`src/rtl/clkgen_pkg.sv`:
```
// Shared constants and helpers for the multi-channel clock/tick divider.
// The divisor encodes a half-period: the output toggles after div+1 input cycles.
package clkgen_pkg;

    localparam int CNT_W_DEF = 32;

    // Half-period divisor for a square wave of f_out from an f_in clock.
    function automatic int unsigned calc_div(input int unsigned f_in, input int unsigned f_out);
        return f_in / (2 * f_out) - 1;
    endfunction

    localparam int DEFAULT_DIV = int'(calc_div(50_000_000, 10_000));

endpackage

```
`src/rtl/clkgen_chan.sv`:
```
// One divider channel: half-period counter, programmable divisor, square wave
// output and a one-cycle tick on every rising edge of that output.
module clkgen_chan
    import clkgen_pkg::*;
#(
    parameter int CNT_W       = CNT_W_DEF,
    parameter int DEFAULT_DIV = clkgen_pkg::DEFAULT_DIV
) (
    input  logic             clkin,
    input  logic             rst_n,
    input  logic             en,
    input  logic             clr,
    input  logic             ld,
    input  logic [CNT_W-1:0] ld_val,
    output logic             clkout,
    output logic             tick,
    output logic [CNT_W-1:0] div
);

    logic [CNT_W-1:0] cnt;

    // NOTE: state registers use non-blocking assignments so every register samples
    // the pre-edge values of the others, independent of statement order.
    always_ff @(posedge clkin or negedge rst_n) begin
        if (!rst_n) begin
            cnt    <= '0;
            div    <= CNT_W'(DEFAULT_DIV);
            clkout <= 1'b0;
            tick   <= 1'b0;
        end else begin
            // A divisor load lands even when phase-align or disable wins this edge.
            if (ld) begin
                div <= ld_val;
            end

            if (clr || !en) begin
                cnt    <= '0;
                clkout <= 1'b0;
                tick   <= 1'b0;
            end else if (ld) begin
                cnt  <= '0;
                tick <= 1'b0;
            end else if (cnt >= div) begin
                // >= rather than == so a divisor lowered below the live count still wraps.
                cnt    <= '0;
                clkout <= ~clkout;
                tick   <= ~clkout;
            end else begin
                cnt  <= cnt + CNT_W'(1);
                tick <= 1'b0;
            end
        end
    end

endmodule

```
`src/rtl/clkgen_multi.sv`:
```
// N-channel programmable clock/tick divider with per-channel enable, a global
// phase-align strobe and a read-back bus of every channel's divisor.
module clkgen_multi
    import clkgen_pkg::*;
#(
    parameter int N_CH        = 4,
    parameter int CNT_W       = CNT_W_DEF,
    parameter int DEFAULT_DIV = clkgen_pkg::DEFAULT_DIV
) (
    input  logic                      clkin,
    input  logic                      rst_n,
    input  logic [N_CH-1:0]           ch_en,
    input  logic                      sync,
    input  logic                      wr_en,
    input  logic [$clog2(N_CH):0]     wr_ch,
    input  logic [CNT_W-1:0]          wr_div,
    output logic [N_CH-1:0]           clkout,
    output logic [N_CH-1:0]           tick,
    output logic [N_CH*CNT_W-1:0]     div_rd
);

    localparam int WCH_W = $clog2(N_CH) + 1;

    for (genvar i = 0; i < N_CH; i++) begin : g_ch
        logic             ld;
        logic [CNT_W-1:0] div_q;

        // Out-of-range indices never match any channel, so such writes are dropped.
        assign ld = wr_en && (wr_ch == WCH_W'(i));

        clkgen_chan #(
            .CNT_W       (CNT_W),
            .DEFAULT_DIV (DEFAULT_DIV)
        ) u_chan (
            .clkin  (clkin),
            .rst_n  (rst_n),
            .en     (ch_en[i]),
            .clr    (sync),
            .ld     (ld),
            .ld_val (wr_div),
            .clkout (clkout[i]),
            .tick   (tick[i]),
            .div    (div_q)
        );

        assign div_rd[i*CNT_W +: CNT_W] = div_q;
    end

endmodule

```
`config.mk`:
```
export PLATFORM = asap7
export DESIGN_NAME = clkgen_multi
export DESIGN_NICKNAME = d
export VERILOG_FILES = /design/src/rtl/clkgen_pkg.sv /design/src/rtl/clkgen_chan.sv /design/src/rtl/clkgen_multi.sv
export SDC_FILE = /design/constraint.sdc
export NUM_CORES = 1
export LEC_CHECK = 0
export BUFFER_PORTS_ARGS = -buffer_cell BUFx2_ASAP7_75t_R
export CORE_UTILIZATION = 50
export CORNER = TC
export DETAILED_ROUTE_END_ITERATION = 7
export PLACE_DENSITY = 0.71
export SKIP_LAST_GASP = 1
export SYNTH_ARGS = -nofsm -noshare
export SYNTH_HDL_FRONTEND = slang
export SYNTH_SLANG_ARGS = --single-unit
export TNS_END_PERCENT = 20
```
`constraint.sdc`:
```
# times in ps, capacitances in fF
create_clock -name clkin -period 540 [get_ports clkin]
set_input_delay 108 -clock clkin [delete_from_list [all_inputs] [get_ports clkin]]
set_output_delay 108 -clock clkin [all_outputs]
set_load 5 [all_outputs]
```
==> flow_summary_export.csv, run 1 <==
group,metric,value,unit
detailed_routing,wirelength,5.102,mm
finish,finish.instance_area,250.1,um^2
detailed_routing,vias,15570,
grt,grt_pass1_vias,13990,
clock_tree,path_clk_slew,17,ps
detailed_routing,drt_iter0_markers,315,
setup_path,crit_family,"simple AND/OR/NAND/NOR gates",
sta,max_clock_freq,2009,MHz
sta,fin_crit,497.8,ps
finish,synthToLayoutAreaGrowth,16.44,%
clock_tree,cts_tree,"built",
grt,overflow,0,
placement,post-dp-hpwl,3.908,mm
setup_path,crit_chain,"OR5x1 > OR5x1 > OR4x1 > OR5x1 > OR5x1 > OR4x1 > XOR2x2 > AND2x2",
detailed_routing,wl_m2,1.759,mm
setup_path,endpoint_kind,"flip-flop",
power_and_ir_drop,ir_drop,2.612,mV
sta,worstMarginPinSlew,178.1,ps
power_and_ir_drop,power.density,5629,mW/mm^2
grt,gr-usage-all-layers,11.87,%
clock_tree,clk_latency,106,ps
synthesis,avgSynthCellArea,0.1441,um^2
detailed_routing,antenna_left,0,
floorplan,io_pins,179,
grt,grt_pass1_wl,7.695,mm
finish,num_antenna_cells,0,
sta,max_slew_margin,44.35,%
detailed_routing,route.m3.wl,2.597,mm
sta,hold_viol_final,0,
clock_tree,cts.path.max_buffers,3,
synthesis,ys_seq_elements,264,
synthesis,netlist_instances,1491,
setup_path,worst-path-max-fanout,5,
detailed_routing,routedWlPerCell,2.427,um
power_and_ir_drop,p_total,1.408,mW
clock_tree,cts_max_level,1,
sta,finClkSkew,7.496,ps
clock_tree,cts_made_buffers,31,
power_and_ir_drop,power.leakage,185.9,nW
floorplan,coreArea,424.4,um^2
placement,place_area,241.8,um^2
setup_path,worst-path-buf-inv,0,
setup_path,crit_type,"reg2reg",
floorplan,start_util,50.62,%
sta,rsz0062_at_grt,"false",
detailed_routing,drc_errors,0,
setup_path,cp-start-kind,"flip-flop",
floorplan,die-area,516.6,um^2
setup_path,cpMostUsedCell,"OR5x1",
sta,setup_tns,0,ps
finish,num-nets-final,1975,
run,cap_violations,0,
worst_hold_path,hold_class,"in2async",
clock_tree,post_cts_resized,0,
floorplan,die_w,22.73,um
floorplan,num_rows,76,
sta,whs,4.014,ps
setup_path,arrival,585,ps
sta,post-route-period-util,92.19,%
synthesis,seq_area_frac_synth,46.58,%
detailed_routing,viasPerCell,7.409,
detailed_routing,drt-pass1-iter-count,4,
setup_path,slowest_delay,75,ps
placement,io_buffers,178,
placement,gp_congestion,0.6153,
sta,slew_violations,0,
clock_tree,cts_setup_buffers,0,
clock_tree,postCtsHoldBufs,0,
setup_path,required,627,ps
grt,grt_max_degree,123,
outcome,status,"finished clean",
clock_tree,clock-root-buffer,"BUFx4",
synthesis,yosys_warnings,1,
clock_tree,cts.sinks,264,
floorplan,dieHeight,22.73,um
sta,setup_viol,0,
setup_path,critical-path-slowest-cell,"DFFASRHQNx1",
finish,final_layout_size_suffix_gt1_share,34.56,%
detailed_routing,wl_m4,575,um
synthesis,synth_area,214.8,um^2
synthesis,synth.distinct_cells,35,
[cells by family after synthesis]
| kind of cell | synth area share (%) |
|---|---|
| AOI/OAI and AO/OA | 15.62 |
| adders and majority gates | 1.649 |
| DFF | 46.58 |
| buffers and inverters | 6.230 |
| and+or+nand+nor | 21.68 |
| xor gates and xnor gates | 8.212 |
| other | 0.02036 |
[final cells by class]
cell class                 count  area (um^2)
fill                        2322        174.2
clock buffer                  48        7.655
inverter                     211        9.229
timing repair buffer         202        15.64
sequential                   264        100.1
tap                          152        4.432
tie                          264        11.55
clock inverter                 3       0.2333
multi-input combinational    958        101.3
[metrics by stage]
stage | utilization, % | instances | setup WS (ps)
5_1_grt | 58.94 | 2102 | 32.78
3_3_place_gp | 56.98 | 2050 | 53.88
4_1_cts | 58.84 | 2101 | 45.98
6_report | 58.94 | 2102 | 42.19
2_1_floorplan | - | 1754 | 29.79
3_5_place_dp | 56.98 | 2050 | 49.89
[layer usage]
metal | vias to the layer above | GRT usage, % | part of all wire (%)
M7 | - | 0 | 0
M6 | 0 | 0 | 0
M5 | 2 | 2.484 | 3.3
M4 | 172 | 2.604 | 11
M3 | 1034 | 25.45 | 51
M2 | 8776 | 27.45 | 34
M1 | 5589 | - | -
[cells in the mapped netlist]
library cell / number / area share [%]
OR2x2: 39 / 1.6
OAI22x1: 11 / 0.75
OA222x2: 2 / 0.16
AOI21x1: 2 / 0.11
OA211x2: 29 / 1.6
NAND2x1: 74 / 3.0
AND5x1: 7 / 0.38
NOR2x1: 15 / 0.61
XOR2x2: 19 / 1.4
AO31x2: 1 / 0.11
XNOR2x2: 91 / 6.8
AO32x1: 3 / 0.16
AO221x1: 17 / 1.2
OR3x1: 56 / 2.3
OAI21x1: 32 / 1.7
AOI22x1: 14 / 0.95
AND2x2: 179 / 7.3
AOI211x1: 3 / 0.24
AO222x2: 1 / 0.081
MAJx2: 27 / 1.6
OA21x2: 21 / 1.0
DFFASRHQNx1: 264 / 47
OA22x2: 11 / 0.75
BUFx2: 57 / 1.9
OR5x1: 16 / 0.87
OR4x1: 17 / 0.81
AOI221x1: 2 / 0.19
AO22x1: 14 / 0.86
NOR3x1: 4 / 0.30
AND4x1: 10 / 0.48
INVx1: 211 / 4.3
AND3x1: 100 / 4.1
AO21x1: 140 / 5.7
OA31x2: 1 / 0.10
TIEHIx1: 1 / 0.020
[power breakdown]
group          leakage [nW]  switching, mW  internal [mW]  total, mW
clock network          10.5          0.207          0.269      0.477
registers              40.6         0.0445          0.460      0.505
logic                   135          0.260          0.166      0.426
total                   186          0.512          0.896       1.41
[worst paths after layout]
path                       cells after the start                endpoint  slack, ps                   from
min in group clkin                             2     g_ch[3].u_chan.tick         31               ch_en[3]
hold / removal                                 1  g_ch[1].u_chan.div[30]          4                  rst_n
setup / recovery                               8  g_ch[0].u_chan.cnt[30]         42  g_ch[0].u_chan.cnt[0]
hold reg to reg                                1     g_ch[2].u_chan.tick         68  g_ch[2].u_chan.clkout
setup reg to reg                               8  g_ch[0].u_chan.cnt[30]         42  g_ch[0].u_chan.cnt[0]
max in group asynchronous                      3   g_ch[3].u_chan.div[8]        309                  rst_n
[flip-flops by register name, indices dropped and copies added (netlist names)]
signal and count:
g_ch.u_chan.clkout 4, g_ch.u_chan.cnt 128, g_ch.u_chan.div 128, g_ch.u_chan.tick 4
[layout by cell type, fill, tap and decap left out, types with 3 or more instances in the layout]
| cell type | netlist | final |
|---|---|---|
| DFFASRHQNx1 | 264 | 264 |
| TIEHIx1 | 1 | 264 |
| INVx1 | 211 | 211 |
| BUFx2 | 57 | 183 |
| AND2x2 | 179 | 179 |
| AO21x1 | 140 | 140 |
| AND3x1 | 100 | 100 |
| XNOR2x2 | 91 | 91 |
| NAND2x1 | 74 | 74 |
| OR3x1 | 56 | 56 |
| OR2x2 | 39 | 39 |
| BUFx8 | 0 | 37 |
| OAI21x1 | 32 | 32 |
| OA211x2 | 29 | 29 |
| MAJx2 | 27 | 27 |
| OA21x2 | 21 | 21 |
| BUFx3 | 0 | 21 |
| XOR2x2 | 19 | 19 |
| OR4x1 | 17 | 17 |
| AO221x1 | 17 | 17 |
| OR5x1 | 16 | 16 |
| NOR2x1 | 15 | 15 |
| AOI22x1 | 14 | 14 |
| AO22x1 | 14 | 14 |
| OAI22x1 | 11 | 11 |
| OA22x2 | 11 | 11 |
| AND4x1 | 10 | 10 |
| AND5x1 | 7 | 7 |
| NOR3x1 | 4 | 4 |
| AOI211x1 | 3 | 3 |
| AO32x1 | 3 | 3 |
| BUFx4 | 0 | 3 |
| BUFx10 | 0 | 3 |
(Power assumes the default switching activity.)
==> inputs of run 2 (changes only) <==
- PLACE_DENSITY: 0.71 -> 0.79
- SLEW_MARGIN: default -> 25
==> flow_summary_export.csv, run 2 (synthesis results as in run 1) <==
group,metric,value,unit
floorplan,die_w,22.73,um
setup_path,regToRegStartpoint,"g_ch[1].u_chan.cnt[1]",
finish,final_layout_size_suffix_gt1_share,34.70,%
power_and_ir_drop,switching_power,0.5232,mW
sta,setup_viol,0,
finish,synthToLayoutAreaGrowth,16.59,%
setup_path,arrival,582,ps
grt,gr-usage-m4,3.195,%
sta,fin_crit,504.6,ps
placement,dp_cells,2044,
sta,worstMarginPinSlew,227.5,ps
clock_tree,cts.sinks,264,
sta,setup_ws,35.36,ps
clock_tree,cts_setup_buffers,0,
grt,m3_usage,25.04,%
clock_tree,post_cts_resized,0,
detailed_routing,antenna_left,0,
power_and_ir_drop,seqPwrFrac,35.1,%
setup_path,worstRegToRegCells,8,
setup_path,crit_type,"reg2reg",
detailed_routing,vias,15680,
clock_tree,cts.path.max_buffers,3,
detailed_routing,drt_iter0_markers,428,
finish,finalNonFillerCells,2106,
clock_tree,clk_latency,99,ps
detailed_routing,wirelength,5.079,mm
grt,grt_max_degree,86,
grt,grt_pass1_wl,7.680,mm
grt,grt_pass1_vias,14150,
sta,post-route-period-util,93.45,%
power_and_ir_drop,power_frac_comb,29.5,%
setup_path,worstReg2RegEnd,"g_ch[1].u_chan.cnt[26]",
detailed_routing,viasPerCell,7.447,
outcome,status,"finished clean",
setup_path,endpoint_kind,"flip-flop",
sta,whs,13.70,ps
floorplan,num_rows,76,
finish,num-nets-final,1973,
setup_path,worst-path-max-fanout,7,
setup_path,timing.critical_path.from,"g_ch[1].u_chan.cnt[1]",
power_and_ir_drop,ir_drop,2.207,mV
setup_path,cp-start-kind,"flip-flop",
sta,hold_viol_final,0,
sta,rsz0062_at_grt,"false",
floorplan,coreArea,424.4,um^2
clock_tree,cts_made_buffers,34,
power_and_ir_drop,clkPwrFrac,35.4,%
grt,use_m2,26.75,%
clock_tree,cts_tree,"built",
power_and_ir_drop,power.density,5751,mW/mm^2
grt,top_usage_layer,"M2",
finish,top_regs,"g_ch.u_chan.cnt (128), g_ch.u_chan.div (128)",
detailed_routing,routedWlPerCell,2.412,um
floorplan,die-area,516.6,um^2
placement,io_buffers,178,
sta,slew_violations,0,
grt,gr-usage-all-layers,11.86,%
clock_tree,postCtsHoldBufs,0,
setup_path,required,617,ps
clock_tree,path_clk_slew,17,ps
floorplan,io_pins,179,
floorplan,dieHeight,22.73,um
clock_tree,clock-root-buffer,"BUFx4",
sta,finClkSkew,7.268,ps
placement,gp_congestion,0.5979,
setup_path,reg2reg_slack,35,ps
run,cap_violations,0,
grt,overflow,0,
finish,num_antenna_cells,0,
worst_hold_path,hold_class,"in2async",
setup_path,crit_path_end,"g_ch[1].u_chan.cnt[26]",
clock_tree,cts_max_level,2,
detailed_routing,drt-pass1-iter-count,7,
floorplan,start_util,50.62,%
detailed_routing,drc_errors,0,
sta,max_slew_margin,28.90,%
sta,max_clock_freq,1982,MHz
power_and_ir_drop,netSwitchingFraction,36.32,%
power_and_ir_drop,power.leakage,186.2,nW
placement,post-dp-hpwl,3.897,mm
placement,place_ws,50.34,ps
finish,mostFrequentLayoutCells,"DFFASRHQNx1 (264), TIEHIx1 (264), INVx1 (211), BUFx2 (185), AND2x2 (179)",
power_and_ir_drop,intPower,0.9170,mW
sta,setup_tns,0,ps
[run 2: power groups by stage]
stage | Sequential [mW] | Combinational (mW) | Clock, mW
final | 0.506 | 0.425 | 0.509
after global routing | 0.510 | 0.442 | 0.533
after CTS | 0.506 | 0.426 | 0.512
after detailed placement | 0.515 | 0.425 | 0
after global placement | 0.514 | 0.422 | 0
after floorplan | 0.508 | 0.307 | 0
[run 2: how the worst min path moves through the flow]
stage / startpoint / endpoint / slack [ps]
2_1_floorplan: g_ch[2].u_chan.clkout / g_ch[2].u_chan.tick / 64
3_3_place_gp: g_ch[2].u_chan.clkout / g_ch[2].u_chan.tick / 67
3_5_place_dp: g_ch[2].u_chan.clkout / g_ch[2].u_chan.tick / 67
4_1_cts: rst_n / g_ch[1].u_chan.div[2] / 17
5_1_grt: rst_n / g_ch[1].u_chan.div[2] / 8
6_report: rst_n / g_ch[1].u_chan.div[2] / 14
[run 2: final cells by class]
type	count	area (um^2)
Multi-Input combinational cell	958	101.3
Tie cell	264	11.55
Inverter	211	9.229
Clock inverter	7	0.5540
Fill cell	2196	173.9
Sequential cell	264	100.1
Clock buffer	53	8.209
Tap cell	152	4.432
Timing Repair Buffer	197	15.09
[run 2: stage by stage]
step	instance area [um^2]	power (mW)	utilization [%]
after global routing	250.5	1.485	59.02
after CTS	250.2	1.444	58.95
after global placement	241.4	0.9352	56.88
after floorplan	226.3	0.8145	-
after detailed placement	241.4	0.9396	56.88
final	250.5	1.440	59.02
[run 2: routing by layer]
metal | wire, um | up-vias
M3 | 2562 | 1158
M2 | 1664 | 8756
M1 | - | 5591
M6 | 0 | 0
M5 | 201 | 0
M7 | 0 | -
M4 | 651 | 179
[run 2: worst max-delay path, cell delays in order (launching register included)]
cell and delay (ps):
DFFASRHQNx1 80, OR5x1 72, OR5x1 74, OR5x1 73
OR4x1 56, OR2x2 38, OR3x1 36, XNOR2x2 31
AND2x2 19
